## config.mk

```make
export PLATFORM = asap7
export DESIGN_NAME = reg_bank_sb
export DESIGN_NICKNAME = d
export VERILOG_FILES = /design/src/rtl/reg_bank_sb.sv
export SDC_FILE = /design/constraint.sdc
export NUM_CORES = 1
export LEC_CHECK = 0
export ABC_AREA = 1
export BUFFER_PORTS_ARGS = -buffer_cell BUFx4_ASAP7_75t_R
export CORE_ASPECT_RATIO = 1.2
export CORE_MARGIN = 0.75
export CORE_UTILIZATION = 50
export CORNER = BC
export CTS_BUF_LIST = BUFx8_ASAP7_75t_R
export DETAILED_ROUTE_END_ITERATION = 6
export GPL_TIMING_DRIVEN = 0
export PLACE_DENSITY = 0.78
export SLEW_MARGIN = 30
export SYNTH_ARGS = -nofsm -noshare
export SYNTH_HDL_FRONTEND = slang
export SYNTH_SLANG_ARGS = --single-unit
```

## constraint.sdc

```tcl
# times in ps, capacitances in fF
create_clock -name CLK -period 220 [get_ports CLK]
set_clock_uncertainty 20 [all_clocks]
set_input_delay 44 -clock CLK [delete_from_list [all_inputs] [get_ports CLK]]
set_output_delay 44 -clock CLK [all_outputs]
set_load 5 [all_outputs]
```

## src/rtl/reg_bank_sb.sv

```systemverilog
// Parametrised register bank: muxed write port, two bypassed read ports, and a busy-bit
// scoreboard that flags reads of registers still waiting on a multi-cycle result.
module reg_bank_sb #(
    parameter int unsigned WIDTH   = 8,
    parameter int unsigned NREGS   = 8,
    parameter int unsigned AW      = $clog2(NREGS),
    parameter bit          ZERO_R0 = 1'b0
) (
    input  logic                   CLK,
    input  logic                   RST_N,
    input  logic [WIDTH-1:0]       ALU,
    input  logic [WIDTH-1:0]       REG,
    input  logic [WIDTH-1:0]       IMM,
    input  logic [WIDTH-1:0]       MEM,
    input  logic [1:0]             MS,
    input  logic                   WE,
    input  logic [AW-1:0]          WA,
    input  logic                   ISSUE,
    input  logic [AW-1:0]          ISSUE_A,
    input  logic [AW-1:0]          RA0,
    input  logic [AW-1:0]          RA1,
    output logic [WIDTH-1:0]       RD0,
    output logic [WIDTH-1:0]       RD1,
    output logic                   STALL0,
    output logic                   STALL1,
    output logic [NREGS-1:0]       BUSY,
    output logic                   ISSUE_ERR,
    output logic [NREGS*WIDTH-1:0] RALL
);

    logic [WIDTH-1:0] regs_q [NREGS];
    logic [NREGS-1:0] busy_q, busy_d;
    logic             err_q, err_d;
    logic [WIDTH-1:0] wd;
    logic             we_eff, issue_eff;

    always_comb begin
        unique case (MS)
            2'd0: wd = ALU;
            2'd1: wd = REG;
            2'd2: wd = IMM;
            2'd3: wd = MEM;
        endcase
    end

    // With ZERO_R0, anything aimed at address 0 is dropped before it reaches state or bypass.
    assign we_eff    = WE & ~(ZERO_R0 && (WA == '0));
    assign issue_eff = ISSUE & ~(ZERO_R0 && (ISSUE_A == '0));

    // Issue is applied after the write-clear so a same-edge issue leaves the register busy.
    always_comb begin
        busy_d = busy_q;
        if (we_eff) busy_d[WA] = 1'b0;
        if (issue_eff) busy_d[ISSUE_A] = 1'b1;
        err_d = err_q | (issue_eff & busy_q[ISSUE_A] & ~(we_eff && (WA == ISSUE_A)));
    end

    always_ff @(negedge CLK or negedge RST_N) begin
        if (!RST_N) begin
            for (int i = 0; i < NREGS; i++) regs_q[i] <= '0;
            busy_q <= '0;
            err_q  <= 1'b0;
        end else begin
            if (we_eff) regs_q[WA] <= wd;
            busy_q <= busy_d;
            err_q  <= err_d;
        end
    end

    always_comb begin
        RD0    = regs_q[RA0];
        STALL0 = busy_q[RA0];
        if (we_eff && (WA == RA0)) begin
            RD0    = wd;
            STALL0 = 1'b0;
        end
        if (ZERO_R0 && (RA0 == '0)) begin
            RD0    = '0;
            STALL0 = 1'b0;
        end
    end

    always_comb begin
        RD1    = regs_q[RA1];
        STALL1 = busy_q[RA1];
        if (we_eff && (WA == RA1)) begin
            RD1    = wd;
            STALL1 = 1'b0;
        end
        if (ZERO_R0 && (RA1 == '0)) begin
            RD1    = '0;
            STALL1 = 1'b0;
        end
    end

    assign BUSY      = busy_q;
    assign ISSUE_ERR = err_q;

    for (genvar g = 0; g < NREGS; g++) begin : g_rall
        assign RALL[g*WIDTH +: WIDTH] = (ZERO_R0 && (g == 0)) ? '0 : regs_q[g];
    end

endmodule

```

==> results of run 1 <==
## layout by cell type, fill, tap and decap left out, types with 9 or more instances in the layout
cell           n
INVx3         53
NOR2x1        62
BUFx2         14
INVx1        112
DFFASRHQNx1   73
BUFx4         38
NAND2x1       97
BUFx6f       116
NAND2x2       27
OAI21x1      146
AND2x2        19
INVx2         26
OAI22x1       16
AOI21x1       36
BUFx3        192
AO21x1        44
NOR2x2        12
BUFx8          9
TIEHIx1       73
BUFx12f       23
## per-layer routing
| metal | track usage (%) | up-vias | share of wire, % | wire length, um |
|---|---|---|---|---|
| M1 | - | 3299 | - | - |
| M2 | 31.2 | 4877 | 28 | 878 |
| M3 | 35.0 | 841 | 53 | 1640 |
| M4 | 5.30 | 174 | 13 | 417 |
| M5 | 5.11 | 0 | 5.0 | 155 |
| M6 | 0 | 0 | 0 | 0 |
| M7 | 0 | - | 0 | 0 |
## registers in the layout, indices dropped and copies added, names as in the netlist
signal     count
BUSY           8
RALL          64
ISSUE_ERR      1
## power groups by stage
stage / registers (mW) / clock network (mW) / logic [mW]
final: 0.668 / 0.636 / 1.76
after global routing: 0.671 / 0.681 / 1.81
after CTS: 0.664 / 0.614 / 1.61
after detailed placement: 0.695 / 0.100 / 1.19
after global placement: 0.695 / 0.100 / 1.18
after floorplan: 0.672 / 0.100 / 0.857
## repair_timing
action / in CTS / in global routing
gates resized for setup: 271 / 25
pin swaps: 93 / 53
gates cloned: 5 / 2
hold buffers: 0 / 0
endpoints found under the setup margin: 164 / 159
setup buffers: 121 / 90
## per-stage QoR
| stage | util, % | area, um2 | total power, mW | setup TNS, ps | worst slack [ps] |
|---|---|---|---|---|---|
| floorplan | - | 99.5 | 1.63 | -6540 | -69.7 |
| global placement | 62.7 | 116 | 1.98 | -11120 | -94.9 |
| detailed placement | 62.7 | 116 | 1.99 | -11198 | -95.1 |
| CTS | 74.8 | 139 | 2.89 | -10306 | -132 |
| global route | 79.2 | 147 | 3.16 | -10821 | -138 |
| finish | 79.2 | 147 | 3.07 | -10448 | -133 |
## cell families after synthesis
group                     after synthesis
AOI/OAI and AO/OA                     259
buffers and inverters                 171
other                                   1
xor gates and xnor gates                9
and+or+nand+nor                       234
DFF                                    73
## worst max-delay path, delay by kind of cell, from the launching register on
kind / cells / cell delay (ps)
compound gates: 2 / 28
simple gates: 2 / 22
buf+inv: 2 / 28
flops: 1 / 46
## cell type report
| class | count | area [um2] |
|---|---|---|
| clock buffers | 9 | 1.57 |
| repair inverters | 1 | 0.102 |
| inverters | 122 | 7.76 |
| multi-input cells | 502 | 54.7 |
| tie cells | 73 | 3.19 |
| fillers | 833 | 38.5 |
| plain buffers | 48 | 7.12 |
| clock inverters | 79 | 3.59 |
| flip-flops and latches | 73 | 27.7 |
| well taps | 110 | 3.21 |
| repair buffers | 337 | 37.8 |
## path summary, 6_finish.rpt
kind / end / slack, ps
hold reg to reg: ISSUE_ERR / 31
setup reg to reg: ISSUE_ERR / 47
setup / recovery: RD0[7] / -133
max in group asynchronous: BUSY[5] / 20
hold / removal: ISSUE_ERR / 31
min in group asynchronous: RALL[0] / 98
==> results.md, run 1 <==
- Status: finished, violations left
- Failing checks: negative setup slack
- Final Non-Filler Cells: ~1400
- GPL Wtd Cong: between 0.5 and 0.6
- Final Setup Violations: between 150 and 200
- Share of layout cells above drive strength 1: ~45%
- Yosys warns: 1
- Die Width: ~14 um
- WL/cell: 2.28 um
- Crit. Startpoint: RALL[47]
- Setup Crit Path Kind: register to output pin
- Max stage delay cell, worst path: DFFASRHQNx1
- # DRC: 0
- CTS tree: done
- Compound-Gate Fraction of Synth Area: approximately a third
- Vias after detailed routing: approximately 9000
- Clock Sinks: 73
- Min-Delay Path Class: register to register
- Largest net degree at the start of global routing: 74
- Site row count: between 50 and 60
- Vias in the first global route: between 8000 and 9000
- Worst-Margin Slew: 198 ps
- Dpl cells: approximately 1100
- Synth cell count leaders: 146 x OAI21x1, 114 x INVx1, 104 x NAND2x1
- Number of DRC markers in iteration 0: around 170
- H-tree depth: 3
- Seq cells post-synth: 73
- Most common cell in the netlist: OAI21x1
- HP Start: ISSUE_ERR
- Die H: around 16 um
- Setup WS post-layout: -133 ps
- P_sw: ~1.4 mW
- Hold Worst Slack: roughly 31 ps
- Die area: around 230 um2
- All-layer global routing usage: approximately 16%
- Global-route wire length before repair: approximately 4.4 mm
- Root Buffer: BUFx8
- Post-Synthesis Cells: between 700 and 800
- Post-synthesis adder-cell area fraction: 0%
- Comb pwr share: between 50% and 60%
- Vias per cell: ~6.8
- Num CTS Buffers: 9
- ANT cells: 0
- Fin. Hold Viols: 0
- GRT Residual Overflow: 0
- WL final: 3.09 mm
- Syn Area/Cell: approximately 0.13 um2
- Startpoint Class: register
- Net Sw Frac: 44.6%
- RSZ-0062 raised after global routing: true
- Xor and xnor area share after synthesis: 1.54%
- ANT nets after route: 0
- Main area contributors after synthesis: DFFASRHQNx1 30%, OAI21x1 18%, NAND2x1 9.7%, NOR2x1 5.9%, INVx1 5.3%
- Std-Cell Core Area: approximately 190 um2
- Distinct cells, synth: 29
- Synthesized cell area: ~94 um2
- DP Wirelength: between 1.5 and 2 mm
- Simple-Gate Fraction of Synth Area: between 20% and 30%
- Yosys top cell area share: around 30%
- P_int: 1.70 mW
- CP Cell Sequence: INVx2 -> NOR2x1 -> NOR2x1 -> OAI21x1 -> OAI21x1 -> BUFx6f
- CP endpoint kind: output pin
- Largest family of logic cells by synthesized area: compound AO/OA/AOI/OAI gates
- CP max stage delay: ~47 ps
- Reg power frac: 21.8%
- CTS clk-pin slew, worst paths: 10 ps
- Pwr Density: approximately 21000 nW/um2
- Critical path arrival: 289 ps
- CTS max path bufs: 2
- Clock Power Share: about a fifth
- Clock Latency Late Sink: around 50 ps
- Post-synth top area cell: DFFASRHQNx1
- Max_cap viols: 0
- Top FF cell, synth: DFFASRHQNx1
- Critical path peak fanout: 2
- Post-synth ARST share: 100%
- Starting Density: roughly half
- Leak: roughly 94 nW
- Rel. slew slack: 38.1%
- Num ports: roughly 140
- FF-to-FF Start: BUSY[3]
- Peak supply drop: 6.90 mV
- DRT Pass-1 Iters: 4
- Hold Path Cell Cnt: 2
- NumNets Final: 1290
- Port bufs: ~130
- Area growth, synth to finish: 56.6%
- Slew Limit Fails: 0
- Req. time, crit path: roughly 160 ps
- Register area share after synthesis: between 20 and 30%
- R2R cell count: 8
Power figures use the tool's default switching activity.
==> run 2: changes to the inputs <==
ABC_AREA = not set   (was 1)
PLACE_DENSITY = 0.79   (was 0.78)
==> run 2 against run 1 <==
  * The run still ends with negative setup slack unresolved
  * Worst hold slack improved by 1.9 ps
  * Critical path depth fell by 1
  * Die area fell by 9.1%
  * Utilization rose by 2.7 points
  * Combinational power fell by 6%
  * Non-clock buffer count fell by 53
  * Register-to-register slack got worse by 7 ps
  * Flip-flop and latch count did not move
  * Power fell by 0.65%
  * Synthesized area fell by 10%
  * Final cell count fell by 12%
  * Largest cell class unchanged
==> results.md, run 2 <==
- Most common cell in the netlist: NAND2x1 (was OAI21x1)
- Vias after detailed routing: 8416 (was 9191)
- DRT Pass-1 Iters: 4 (unchanged)
- FILL cells: 682 (was 833)
- Req. time, crit path: 156 ps (about the same)
- Pre-CTS setup slack: -105 ps (was -95.1 ps)
- Leak: 94.7 nW (was 94.0 nW)
- Post-synth top area cell: DFFASRHQNx1 (unchanged)
- Max stage delay cell, worst path: DFFASRHQNx1 (unchanged)
- NumNets Final: 1133 (was 1290)
- Peak supply drop: 6.30 mV (was 6.90 mV)
- Setup Crit Path Kind: register to output pin (unchanged)
- Rel. slew slack: 26.6% (was 38.1%)
- Distinct cells, synth: 29 (unchanged)
- H-tree depth: 3 (unchanged)
- # DRC: 0 (unchanged)
- CTS max path bufs: 2 (unchanged)
- Most crowded layer after global routing: M3 (unchanged)
- CP max stage delay: 51 ps (was 47 ps)
- Worst-Margin Slew: 235 ps (was 198 ps)
- CTS tree: done (unchanged)
- Post-synth ARST share: 100% (unchanged)
- Vias per cell: 7.06 (was 6.79)
- TNS Setup: -10791 ps (was -10448 ps)
- Post-Synthesis Cells: 645 (was 747)
- Die Width: 13.4 um (was 14.0 um)
- RSZ-0062 raised after global routing: true (unchanged)
- Num ports: 141 (unchanged)
- Most frequent cells in the layout: 130 x BUFx3, 125 x BUFx6f, 92 x NAND2x1 (was 192 x BUFx3, 146 x OAI21x1, 116 x BUFx6f)
- Share of layout cells above drive strength 1: 60.3% (was 44.7%)
- Port bufs: 131 (was 132)
- Critical path arrival: 309 ps (was 289 ps)
- All-layer global routing usage: 16.3% (was 15.8%)
- Site row count: 52 (was 55)
- Global-route wire length before repair: 4.19 mm (was 4.38 mm)
- Largest net degree at the start of global routing: 74 (unchanged)
- Min-Delay Path Class: register to register (unchanged)
- Max_cap viols: 0 (unchanged)
- CTS clk-pin slew, worst paths: 11 ps (was 10 ps)
- WL/cell: 2.42 um (was 2.28 um)
- Failing checks: negative setup slack (unchanged)
- Final Non-Filler Cells: 1192 (was 1354)
- Register area share after synthesis: 32.8% (was 29.5%)
- Final Util: 81.8% (was 79.2%)
- Pwr Density: 22400 nW/um2 (was 20900 nW/um2)
- Final total power: 3.05 mW (was 3.07 mW)
- Status: finished, violations left (unchanged)
- Seq cells post-synth: 73 (unchanged)
- Fin. Hold Viols: 0 (unchanged)
- Syn Area/Cell: 0.131 um2 (was 0.125 um2)
- Num CTS Buffers: 9 (unchanged)
- Slew Limit Fails: 0 (unchanged)
- Die H: 15.7 um (was 16.5 um)
- Startpoint Class: register (unchanged)
- Synthesized cell area: 84.3 um2 (was 93.7 um2)
- Synth cell count leaders: 117 x NAND2x1, 85 x INVx1, 76 x OA211x2 (was 146 x OAI21x1, 114 x INVx1, 104 x NAND2x1)
- Die area: 210 um2 (was 231 um2)
- WL final: 2.88 mm (was 3.09 mm)
- ANT cells: 0 (unchanged)
- Main area contributors after synthesis: DFFASRHQNx1 33%, NAND2x1 12%, OA211x2 11%, OA21x2 4.8%, AO31x2 4.7% (was DFFASRHQNx1 30%, OAI21x1 18%, NAND2x1 9.7%, NOR2x1 5.9%, INVx1 5.3%)
- Vias in the first global route: 8042 (was 8249)
- Number of DRC markers in iteration 0: 258 (was 172)
- ANT nets after route: 0 (unchanged)
- Max reg flops: 64 (unchanged)
- CP Cell Sequence: NAND2x1 -> OA211x2 -> OR3x1 -> AO31x2 -> BUFx6f (was INVx2 -> NOR2x1 -> NOR2x1 -> OAI21x1 -> OAI21x1 -> BUFx6f)
- Std-Cell Core Area: 166 um2 (was 185 um2)
- GPL Wtd Cong: 0.769 (was 0.595)
- Setup WS post-layout: -153 ps (was -133 ps)
- Top FF cell, synth: DFFASRHQNx1 (unchanged)
- DP Wirelength: 1.87 mm (was 1.98 mm)
- CP endpoint kind: output pin (unchanged)
- Clock Latency Late Sink: 52 ps (was 50 ps)
- Critical path peak fanout: 3 (was 2)
- GR Layer Usage M4: 5.31% (was 5.30%)
- GRT M2 Usage: 32.7% (was 31.2%)
- Root Buffer: BUFx8 (unchanged)
- Yosys top cell area share: 32.8% (was 29.5%)
- Area growth, synth to finish: 61.3% (was 56.6%)
- Grt M3 use: 34.5% (was 35.0%)
- Dpl cells: 952 (was 1061)
- Most common cell after layout, fill and taps aside: BUFx3 (unchanged)
- GRT Residual Overflow: 0 (unchanged)
- Starting Density: 50.7% (was 50.6%)
- Cts hold-fix bufs: 0 (unchanged)
- Clock Sinks: 73 (unchanged)
- Yosys warns: 1 (unchanged)
- Final Setup Violations: 164 (was 160)
[run 2: changes by cell type in the layout (fill, tap and decap cells not counted), moves of 17 or more]
| cell | before | now |
|---|---|---|
| OA211x2 | 0 | 76 |
| AO31x2 | 0 | 17 |
| OA21x2 | 1 | 40 |
| OR3x1 | 0 | 40 |
| INVx2 | 26 | 73 |
| OAI21x1 | 146 | 1 |
| AND2x4 | 1 | 18 |
| AOI21x1 | 36 | 0 |
| NOR2x1 | 62 | 9 |
| INVx1 | 112 | 83 |
| BUFx3 | 192 | 130 |
| AO21x1 | 44 | 24 |
| AND3x1 | 3 | 25 |
| INVx3 | 53 | 5 |
[run 2: where the power goes]
part / total, mW / leakage, nW / internal, mW / switching (mW)
combinational: 1.66 / 82.8 / 0.910 / 0.754
clock: 0.664 / 3.06 / 0.281 / 0.383
sequential: 0.717 / 8.82 / 0.597 / 0.120
[run 2: final cells by class]
class	instances	area (um2)	share of cell area, %
Buffer	48	7.19	5.29
Clock buffer	9	1.57	1.16
Clock inverter	80	4.27	3.14
Inverter	90	5.38	3.96
Multi-Input combinational cell	431	49.8	36.7
Sequential cell	73	27.7	20.4
Tap cell	104	3.03	2.23
Tie cell	73	3.19	2.35
Timing Repair Buffer	284	33.8	24.8
[run 2: cell families (layout without fill, tap and decap cells)]
group	Yosys count	count (layout)	share of synthesized area, %
flip-flops	73	73	32.8
buffers and inverters	140	511	11.0
AND/OR/NAND/NOR	241	241	26.3
other	1	73	0.0519
XOR/XNOR	9	9	1.75
AO/OA/AOI/OAI	181	181	28.1
[run 2: through the flow]
step	cell area [um2]	hold slack [ps]
6_report	136	33.2
5_1_grt	136	34.5
4_1_cts	133	30.7
3_5_place_dp	108	23.3
3_3_place_gp	108	23.8
2_1_floorplan	91.2	26.8
[run 2: metal layers]
| metal | wire length, um | up-vias |
|---|---|---|
| M5 | 125 | 15 |
| M2 | 862 | 4351 |
| M1 | - | 2988 |
| M7 | 29 | - |
| M3 | 1480 | 893 |
| M4 | 375 | 157 |
| M6 | 5 | 12 |
[run 2: worst paths after layout]
| path | to | from | slack, ps | cells past startpoint |
|---|---|---|---|---|
| worst max-delay path | RD1[1] | RALL[17] | -153 | 5 |
| worst max register to register | ISSUE_ERR | BUSY[7] | 40 | 6 |
| min in group asynchronous | ISSUE_ERR | RST_N | 90 | 1 |
| worst min register to register | RALL[44] | RALL[44] | 33 | 2 |
| worst min-delay path | RALL[44] | RALL[44] | 33 | 2 |
| max in group asynchronous | RALL[45] | RST_N | 10 | 1 |
[run 2: critical path: cells and delay by family, from the launching register on]
| family | cells | cell delay (ps) |
|---|---|---|
| AND/OR/NAND/NOR | 2 | 32 |
| flip-flops | 1 | 51 |
| buffers and inverters | 1 | 14 |
| AO/OA/AOI/OAI | 2 | 45 |
[run 2: what timing repair did]
item | CTS | global route
gates resized for setup | 272 | 11
setup buffers | 121 | 29
pin swaps | 95 | 82
setup endpoints to repair | 164 | 163
cloned | 6 | 0
